==> config.mk <==
export PLATFORM = ihp-sg13g2
export DESIGN_NAME = conv1_seq
export DESIGN_NICKNAME = d
export VERILOG_FILES = /design/src/rtl/conv1_pkg.sv /design/src/rtl/conv1_mac.sv /design/src/rtl/conv1_seq.sv
export SDC_FILE = /design/constraint.sdc
export NUM_CORES = 1
export LEC_CHECK = 0
export ABC_CLOCK_PERIOD_IN_PS = 2700
export BUFFER_PORTS_ARGS = -buffer_cell sg13g2_buf_4
export CORE_MARGIN = 22
export CORE_UTILIZATION = 35
export DETAILED_ROUTE_END_ITERATION = 16
export GPL_TIMING_DRIVEN = 0
export HOLD_SLACK_MARGIN = 0.15
export REMOVE_ABC_BUFFERS = 1
export SLEW_MARGIN = 25
export SYNTH_ARGS = -nofsm -noshare
export SYNTH_HDL_FRONTEND = slang
export SYNTH_HIERARCHICAL = 1
export SYNTH_SLANG_ARGS = --single-unit
==> constraint.sdc <==
create_clock -name clk -period 2.7 [get_ports clk]
set_input_delay 0.27 -clock clk [delete_from_list [all_inputs] [get_ports clk]]
set_output_delay 0.27 -clock clk [all_outputs]
set_load 0.02 [all_outputs]
==> src/rtl/conv1_pkg.sv <==
// rtl/conv1_pkg.sv - conv1 layer constants, FSM state type and address helpers.
package conv1_pkg;
  localparam int IN_H   = 227;
  localparam int IN_W   = 227;
  localparam int CH     = 3;
  localparam int K      = 11;
  localparam int STRIDE = 4;
  localparam int OUT_H  = 55;
  localparam int OUT_W  = 55;
  localparam int DW     = 16;
  localparam int TERMS  = CH * K * K;

  typedef enum logic [2:0] {S_IDLE, S_ISSUE, S_FLUSH, S_OUT, S_DONE} conv1_seq_state_t;

  function automatic logic [7:0] in_addr(input logic [5:0] o, input logic [3:0] k);
    return 8'(int'(o) * STRIDE + int'(k));
  endfunction

  // Terms that fall outside the input image consume a cycle but issue no read.
  function automatic logic term_ok(input logic [5:0] i, input logic [5:0] j,
                                   input logic [3:0] m, input logic [3:0] n);
    return (int'(i) * STRIDE + int'(m) < IN_H) && (int'(j) * STRIDE + int'(n) < IN_W);
  endfunction
endpackage

==> src/rtl/conv1_mac.sv <==
// rtl/conv1_mac.sv - registered multiply-truncate-accumulate, modulo 2^DW.
module conv1_mac
  import conv1_pkg::*;
(
  input  logic          clk,
  input  logic          rst_n,
  input  logic          clr,
  input  logic          en,
  input  logic [DW-1:0] a,
  input  logic [DW-1:0] b,
  output logic [DW-1:0] acc
);
  logic [DW-1:0] acc_q;
  logic [DW-1:0] prod;

  assign prod = a * b;
  assign acc  = acc_q;

  always_ff @(posedge clk or negedge rst_n) begin
    if (!rst_n)   acc_q <= '0;
    else if (clr) acc_q <= '0;
    else if (en)  acc_q <= acc_q + prod;
  end
endmodule

==> src/rtl/conv1_seq.sv <==
// rtl/conv1_seq.sv - conv1 sequencer: walks outputs and terms, issues reads,
// accumulates returned operand pairs through conv1_mac and streams out pixels.
module conv1_seq
  import conv1_pkg::*;
(
  input  logic          clk,
  input  logic          rst_n,
  input  logic          start,
  output logic          busy,
  output logic          done,
  output logic          rd_en,
  output logic [7:0]    in_row,
  output logic [7:0]    in_col,
  output logic [1:0]    in_ch,
  output logic [3:0]    k_row,
  output logic [3:0]    k_col,
  output logic [1:0]    k_ch,
  input  logic [DW-1:0] in_data,
  input  logic [DW-1:0] k_data,
  output logic          out_valid,
  input  logic          out_ready,
  output logic [DW-1:0] out_data,
  output logic [5:0]    out_row,
  output logic [5:0]    out_col
);
  conv1_seq_state_t state_q;
  logic       busy_q, done_q, rd_q, rd_d1_q, clr_q, valid_q;
  logic [5:0] i_q, j_q;
  logic [1:0] c_q;
  logic [3:0] m_q, n_q;
  logic [7:0] in_row_q, in_col_q;

  logic [1:0] c_d;
  logic [3:0] m_d, n_d;
  logic [5:0] i_d, j_d;
  logic       last_term, last_pos;

  // c/m/n always name the term currently on the address outputs.
  always_comb begin
    last_term = (c_q == 2'(CH - 1)) && (m_q == 4'(K - 1)) && (n_q == 4'(K - 1));
    last_pos  = (i_q == 6'(OUT_H - 1)) && (j_q == 6'(OUT_W - 1));
    c_d = c_q;
    m_d = m_q;
    n_d = n_q + 4'd1;
    if (n_q == 4'(K - 1)) begin
      n_d = '0;
      m_d = m_q + 4'd1;
      if (m_q == 4'(K - 1)) begin
        m_d = '0;
        c_d = c_q + 2'd1;
      end
    end
    i_d = i_q;
    j_d = j_q + 6'd1;
    if (j_q == 6'(OUT_W - 1)) begin
      j_d = '0;
      i_d = i_q + 6'd1;
    end
  end

  always_ff @(posedge clk or negedge rst_n) begin
    if (!rst_n) begin
      state_q  <= S_IDLE;
      busy_q   <= 1'b0;
      done_q   <= 1'b0;
      rd_q     <= 1'b0;
      rd_d1_q  <= 1'b0;
      clr_q    <= 1'b0;
      valid_q  <= 1'b0;
      i_q      <= '0;
      j_q      <= '0;
      c_q      <= '0;
      m_q      <= '0;
      n_q      <= '0;
      in_row_q <= '0;
      in_col_q <= '0;
    end else begin
      clr_q   <= 1'b0;
      rd_d1_q <= rd_q;
      case (state_q)
        S_IDLE: begin
          if (start) begin
            state_q  <= S_ISSUE;
            busy_q   <= 1'b1;
            clr_q    <= 1'b1;
            i_q      <= '0;
            j_q      <= '0;
            c_q      <= '0;
            m_q      <= '0;
            n_q      <= '0;
            rd_q     <= term_ok(6'd0, 6'd0, 4'd0, 4'd0);
            in_row_q <= '0;
            in_col_q <= '0;
          end
        end
        S_ISSUE: begin
          if (last_term) begin
            state_q <= S_FLUSH;
            rd_q    <= 1'b0;
          end else begin
            c_q      <= c_d;
            m_q      <= m_d;
            n_q      <= n_d;
            rd_q     <= term_ok(i_q, j_q, m_d, n_d);
            in_row_q <= in_addr(i_q, m_d);
            in_col_q <= in_addr(j_q, n_d);
          end
        end
        S_FLUSH: begin
          state_q <= S_OUT;
          valid_q <= 1'b1;
        end
        S_OUT: begin
          if (out_ready) begin
            valid_q <= 1'b0;
            if (last_pos) begin
              state_q <= S_DONE;
              done_q  <= 1'b1;
              busy_q  <= 1'b0;
            end else begin
              state_q  <= S_ISSUE;
              clr_q    <= 1'b1;
              i_q      <= i_d;
              j_q      <= j_d;
              c_q      <= '0;
              m_q      <= '0;
              n_q      <= '0;
              rd_q     <= term_ok(i_d, j_d, 4'd0, 4'd0);
              in_row_q <= in_addr(i_d, 4'd0);
              in_col_q <= in_addr(j_d, 4'd0);
            end
          end
        end
        S_DONE: begin
          state_q <= S_IDLE;
          done_q  <= 1'b0;
        end
        default: state_q <= S_IDLE;
      endcase
    end
  end

  conv1_mac u_mac (
    .clk   (clk),
    .rst_n (rst_n),
    .clr   (clr_q),
    .en    (rd_d1_q),
    .a     (in_data),
    .b     (k_data),
    .acc   (out_data)
  );

  assign busy      = busy_q;
  assign done      = done_q;
  assign rd_en     = rd_q;
  assign in_row    = in_row_q;
  assign in_col    = in_col_q;
  assign in_ch     = c_q;
  assign k_row     = m_q;
  assign k_col     = n_q;
  assign k_ch      = c_q;
  assign out_valid = valid_q;
  assign out_row   = i_q;
  assign out_col   = j_q;
endmodule

==> results of run 1 <==
[kinds of logic (layout without fill, tap and decap cells)]
kind of cell	count (synthesis)	count (layout)	synth area share (%)
xor+xnor	266	266	21.5
buf+inv	160	396	9.12
flops	59	59	16.1
compound gates	367	367	20.3
simple gates	644	644	30.4
mux	25	25	2.54
[synthesized netlist by cell type (30+ instances only)]
cell type	n	area [um^2]
a21oi_1	112	1020
a22oi_1	34	369
and2_1	45	408
buf_1	62	450
dfrbpq_1	59	2890
inv_1	35	191
nand2_1	235	1710
nand3_1	38	345
nand4_1	30	327
nor2_1	113	820
nor2b_1	37	336
nor3_1	37	336
o21ai_1	164	1490
or2_1	39	354
xnor2_1	192	2790
xor2_1	74	1070
[final cells by class]
cell class,instances,area [um^2]
Fill cell,3210,29300
Sequential cell,59,2890
Multi-Input combinational cell,1302,13500
Timing Repair Buffer,338,3710
Inverter,36,198
Clock buffer,17,749
Clock inverter,5,27.2
[stage by stage]
| stage | setup TNS, ns | setup WS, ns | utilization, % | std cells |
|---|---|---|---|---|
| 2_1_floorplan | -0.701 | -0.271 | - | 1397 |
| 3_3_place_gp | -14.61 | -1.13 | 35.5 | 1492 |
| 3_5_place_dp | -12.26 | -1.67 | 37.3 | 1615 |
| 4_1_cts | -0.479 | -0.163 | 41.2 | 1732 |
| 5_1_grt | -1.97 | -0.454 | 41.8 | 1757 |
| 6_report | -0.842 | -0.251 | 41.8 | 1757 |
[worst register-to-register path: stages (launching register included)]
cell and delay [ns]:
dfrbpq_1 0.26, and2_1 0.14, a22oi_1 0.09, a21oi_2 0.15
a21o_1 0.14, o21ai_1 0.11, o21ai_1 0.13, buf_2 0.12
o21ai_1 0.08, a221oi_1 0.14, buf_2 0.13, nor3_1 0.06
nor4_2 0.14, buf_2 0.14, nor3_2 0.06, a221oi_1 0.09
buf_2 0.12, a21oi_2 0.07, a221oi_1 0.16, buf_2 0.14
mux2_1 0.17, o21ai_1 0.08
[timing repair]
| action | in CTS | in global routing |
|---|---|---|
| pin swaps | 59 | 45 |
| endpoints found under the setup margin | 18 | 14 |
| setup buffers | 98 | 26 |
| hold buffers | 1 | 0 |
| endpoints found under the hold margin | 1 | 0 |
| gates resized for setup | 85 | 23 |
[worst max path at each step]
stage / from / end / slack (ns) / cells after the start
CTS: in_data[2] / u_mac/acc[15] / -0.16 / 26
global placement: in_data[2] / u_mac/acc[15] / -1.13 / 17
global route: k_data[2] / u_mac/acc[15] / -0.45 / 24
floorplan: in_data[2] / u_mac/acc[15] / -0.27 / 16
finish: in_data[2] / u_mac/acc[15] / -0.25 / 26
detailed placement: k_data[2] / u_mac/acc[15] / -1.67 / 20
[per-layer routing]
metal,global-route usage (%),wire [um],up-vias
Metal3,12.3,19500,479
Metal2,19.8,22500,5164
Metal4,0.0178,2610,6
Metal1,-,-,5645
Metal5,0,34,-
[power by group]
part	internal [W]	switching, W
combinational	0.00324	0.00388
sequential	0.00166	0.000186
clock	0.000891	0.000376
[registers in the layout, indices dropped and copies added, names as in the netlist, 2 cells and up]
signal,cells
out_row,6
in_ch,2
out_col,6
k_col,4
in_col,6
state_q,3
in_row,6
u_mac/acc,16
k_row,4
==> impl_metrics.py, run 1 <==
metrics = {
    "timing": {
        "finalMaxSlewViolations": 0,
        "drv_fanout": 1,
        "period_needed_ns": 2.95,
        "max_freq_mhz": 339,
        "fin_skew_ns": 0.00661,
        "worst_pin_slew_ns": 0.434,
        "hold_viol": 0,
        "setup_viol": 5,
        "worst_slack_ns": -0.251,
        "whs_ns": 0.258,
        "slew_headroom_pct": 82.7,
        "fin_crit_sh_pct": 109,
        "rsz0062_at_grt": "yes",
    },
    "global_routing": {
        "antenna_found_initial": 0,
        "grt_first_pass_wirelength_um": 68900,
        "grt.overflow.total": 0,
        "grt_max_degree": 17,
        "grt_pass1_vias": 10542,
        "gr-usage-all-layers_pct": 7.85,
    },
    "final_layout": {
        "area_delta_synth_final_pct": 17.4,
        "nNetsFinal": 1790,
        "insertedDiodeCount": 0,
        "final_common_cell": "nand2_1",
        "final_cell_mix": "nand2_1, xnor2_1, buf_1, o21ai_1, nor2_1",
        "drive_above_1_share_pct": 12.0,
        "fin_area_mm2": 0.0211,
    },
    "clock_network": {
        "root_buffer": "buf_8",
        "cts_buffer_depth": 2,
        "cts_tree": "done",
        "cts_max_level": 4,
        "clock_latency_ns": 0.30,
        "path_clk_slew_ns": 0.03,
        "cts_buffers": 17,
        "cts.sinks": 59,
    },
    "detailed_routing": {
        "dr.pass1.iters": 5,
        "drtAntennaViolNets": 0,
        "viasPerCell": 6.43,
        "wl_um": 44700,
        "wl_per_cell_um": 25.5,
        "vias": 11294,
        "drc": 0,
        "drt_iter0_drc": 825,
    },
    "floorplan": {
        "io_pins": 96,
        "fp.dieW_um": 270,
        "die_h_um": 270,
        "fp.dieArea_mm2": 0.0731,
        "core-area_mm2": 0.0504,
        "start_util_pct": 35.6,
        "taps": 0,
        "rows": 59,
    },
    "power_and_ir_drop": {
        "power.total_w": 0.0102,
        "peakVddDrop_mv": 26.2,
        "total_leakage_power_nw": 1960,
        "p_per_area_mw_per_mm2": 486,
    },
    "logic_synthesis": {
        "synth_warnings": 4,
        "yosysSeqAreaShare_pct": 16.1,
        "syn-cell-area_mm2": 0.0179,
        "avgSynthCellArea_um2": 11.8,
        "ys_dominant_reg_cell": "dfrbpq_1",
        "synth_cells": 1521,
        "yosysUniqueCellTypes": 38,
        "ys_ff_latch": 59,
    },
    "critical_path": {
        "cp-start-kind": "primary input",
        "slowest_stage": "mux2_2",
        "r2r_start": "u_mac/acc[1]",
        "cp_data_required_time_ns": 2.87,
        "cp_max_fo": 5,
        "crit_arrival_ns": 3.12,
        "r2r_end": "u_mac/acc[15]",
        "crit_family": "buffers and inverters",
        "critPathMaxStageDelay_ns": 0.19,
        "setup.worst_path.end_class": "register",
        "r2r_slack_ns": -0.14,
        "critPathKind": "in -> reg",
        "r2r_cells": 21,
        "cp_num_buf_inv": 11,
        "cp_common_cell": "buf_16",
    },
    "run": {
        "drv_cap": 0,
    },
    "placed_design": {
        "placed_area_mm2": 0.0188,
        "io_buffers": 95,
        "dp_hpwl_um": 34900,
        "gp_congestion": 0.548,
    },
    "worst_hold_path": {
        "hold_start": "rd_en",
        "hold_depth": 0,
        "hold_path_class": "reg -> reg",
        "hold_path_end": "rd_d1_q",
    },
    "outcome": {
        "outcome": "finished with violations",
        "violations": "fanout limit, setup timing",
    },
}
Power figures use the tool's default switching activity.
==> run 2, diff against run 1 <==
--- a/config.mk
+++ b/config.mk
@@ -5,7 +5,7 @@
 export SDC_FILE = /design/constraint.sdc
 export NUM_CORES = 1
 export LEC_CHECK = 0
-export ABC_CLOCK_PERIOD_IN_PS = 2700
+export ABC_CLOCK_PERIOD_IN_PS = 3500
 export BUFFER_PORTS_ARGS = -buffer_cell sg13g2_buf_4
 export CORE_MARGIN = 22
 export CORE_UTILIZATION = 35
==> constraint.sdc (replaced) <==
create_clock -name clk -period 3.5 [get_ports clk]
set_input_delay 0.35 -clock clk [delete_from_list [all_inputs] [get_ports clk]]
set_output_delay 0.35 -clock clk [all_outputs]
set_load 0.02 [all_outputs]
==> run 2 against run 1 <==
Against the previous run:
- the run ends with fanout limit unresolved
- flip-flop and latch count is the same
- first-iteration DRC count fell by 14%
- cell count fell by 3.7%
- combinational power is 26% lower
- total power down 25%
- worst setup slack better by 0.44 ns
- sequential power down 23%
- clock-buffer cell count did not move
- sequential share of layout area up 0.66 points
- core utilization decreased by 1.9 points
- critical path depth fell by 2
- largest cell class unchanged
- highest routed layer is now Metal4
==> impl_metrics.py, run 2 (synthesized netlist as in run 1, its figures left out) <==
metrics = {
    "final_layout": {
        "insertedDiodeCount": 0,
        "drive_above_1_share_pct": 10.2,
        "final_cell_mix": "nand2_1, xnor2_1, o21ai_1, buf_1, nor2_1",
        "largest_reg_flops": 16,
        "area_delta_synth_final_pct": 12.0,
        "nNetsFinal": 1725,
        "final_common_cell": "nand2_1",
        "final_cells": 1692,
    },
    "floorplan": {
        "fp.dieW_um": 270,
        "taps": 0,
        "core-area_mm2": 0.0504,
        "start_util_pct": 35.6,
        "rows": 59,
        "die_h_um": 270,
        "io_pins": 96,
        "fp.dieArea_mm2": 0.0731,
    },
    "global_routing": {
        "grt_max_degree": 17,
        "grt.overflow.total": 0,
        "grt_pass1_vias": 10297,
        "grt_first_pass_wirelength_um": 67200,
        "gr-usage-all-layers_pct": 7.66,
        "antenna_found_initial": 0,
    },
    "clock_network": {
        "cts_buffer_depth": 2,
        "root_buffer": "buf_8",
        "path_clk_slew_ns": 0.03,
        "cts_buffers": 17,
        "cts.sinks": 59,
        "cts_tree": "done",
        "clock_latency_ns": 0.30,
        "cts_max_level": 4,
    },
    "detailed_routing": {
        "dr.pass1.iters": 5,
        "drtAntennaViolNets": 0,
        "wl_per_cell_um": 25.8,
        "drc": 0,
        "wl_um": 43600,
        "drt_iter0_drc": 708,
        "viasPerCell": 6.44,
        "vias": 10890,
    },
    "timing": {
        "fin_skew_ns": 0.00593,
        "setup_tns_ns": 0,
        "worst_slack_ns": 0.193,
        "drv_fanout": 1,
        "fin_crit_sh_pct": 94.5,
        "finalMaxSlewViolations": 0,
        "setup_viol": 0,
        "period_needed_ns": 3.31,
        "hold_viol": 0,
        "slew_headroom_pct": 82.4,
        "max_freq_mhz": 302,
        "worst_pin_slew_ns": 0.441,
    },
    "critical_path": {
        "cp_max_fo": 8,
        "cp_data_required_time_ns": 3.67,
        "cp_num_buf_inv": 9,
        "cp-start-kind": "primary input",
        "critPathMaxStageDelay_ns": 0.21,
        "critPathKind": "in -> reg",
        "slowest_stage": "buf_1",
        "crit_arrival_ns": 3.48,
        "crit_family": "buffers and inverters",
        "setup.worst_path.end_class": "register",
        "worstPathCellList": "buf_4 > buf_1 > buf_1 > buf_2 > nand3b_1 > a21o_1 > nand3_1 > o21ai_1 > buf_2 > xnor2_1 > xnor2_1 > buf_1 > mux2_2 > a21o_1 > nor4_2 > buf_2 > buf_1 > nor3_1 > nor3_2 > a21oi_2 > a221oi_1 > buf_2 > mux2_1 > o21ai_1",
    },
    "outcome": {
        "violations": "fanout limit",
        "outcome": "finished with violations",
    },
    "worst_hold_path": {
        "hold_path_class": "in -> reg",
    },
    "placed_design": {
        "post-place-ws_ns": -0.953,
        "gp_congestion": 0.548,
        "io_buffers": 95,
        "dp_hpwl_um": 34900,
        "dp.cells": 1615,
    },
    "power_and_ir_drop": {
        "peakVddDrop_mv": 21.4,
        "switchingPower_w": 0.00335,
        "switching_share_pct": 43.8,
        "power.share.clock_pct": 12.8,
        "p_seq_share_pct": 18.6,
        "total_leakage_power_nw": 2000,
        "combPwrFrac_pct": 68.6,
        "p_per_area_mw_per_mm2": 381,
        "power.total_w": 0.00765,
        "cell_internal_pwr_w": 0.00430,
    },
    "run": {
        "drv_cap": 0,
    },
}
## run 2: cell types whose count changed in the layout (fill, tap and decap cells not counted), moves of 5 or more
cell | previous run | this run
buf_16 | 21 | 16
buf_1 | 179 | 144
buf_8 | 15 | 2
buf_2 | 34 | 28
buf_4 | 105 | 100
## run 2: per-layer routing
layer	global-route usage (%)	vias to the layer above	routed length, um
Metal4	0	0	1900
Metal2	19.1	5008	22300
Metal3	12.2	370	19300
Metal1	-	5512	-
Metal5	0	-	0
## run 2: tightest hold or removal path, delay by kind of cell
| kind | cells | cell delay, ns |
|---|---|---|
| and+or+nand+nor | 1 | 0.04 |
| AOI/OAI and AO/OA | 1 | 0.06 |
| buffers and inverters | 1 | 0.06 |
## run 2: area by class of cell
type,instances,area (um^2)
clock inverter,5,27.2
timing repair buffer,273,2770
sequential,59,2890
multi-input combinational,1302,13500
inverter,36,198
clock buffer,17,749
fill,3262,30300
## run 2: power groups by stage
stage | Clock (W) | Combinational, W | Sequential, W
6_report | 0.000979 | 0.00525 | 0.00142
5_1_grt | 0.00102 | 0.00579 | 0.00145
4_1_cts | 0.000993 | 0.00510 | 0.00143
3_5_place_dp | 0 | 0.00494 | 0.00143
3_3_place_gp | 0 | 0.00460 | 0.00156
2_1_floorplan | 0 | 0.00355 | 0.00157
## run 2: worst paths after layout
check | from | end | slack [ns] | cells after the start
max in group asynchronous | rst_n | out_row[5] | 2.41 | 4
min in group asynchronous | rst_n | u_mac/acc[12] | 0.45 | 2
min reg2reg | rd_en | rd_d1_q | 0.26 | 0
max reg2reg | out_col[4] | out_row[5] | 0.55 | 13
min | start | busy | 0.25 | 3
max | k_data[4] | u_mac/acc[15] | 0.19 | 24
## run 2: per-stage QoR
stage                     utilization (%)  hold WS (ns)  instance area [um^2]
after floorplan                         -         0.260                 16500
after global placement               35.5         0.243                 17900
after detailed placement             37.3         0.251                 18800
after CTS                            39.2         0.229                 19800
after global routing                 39.9         0.238                 20100
final                                39.9         0.250                 20100
## run 2: what timing repair did
item | 4_1_cts | 5_1_grt
setup buffers | 25 | 31
hold buffers | 0 | 0
resized for setup | 6 | 24
setup endpoints to repair | 6 | 5
pin swaps | 13 | 21
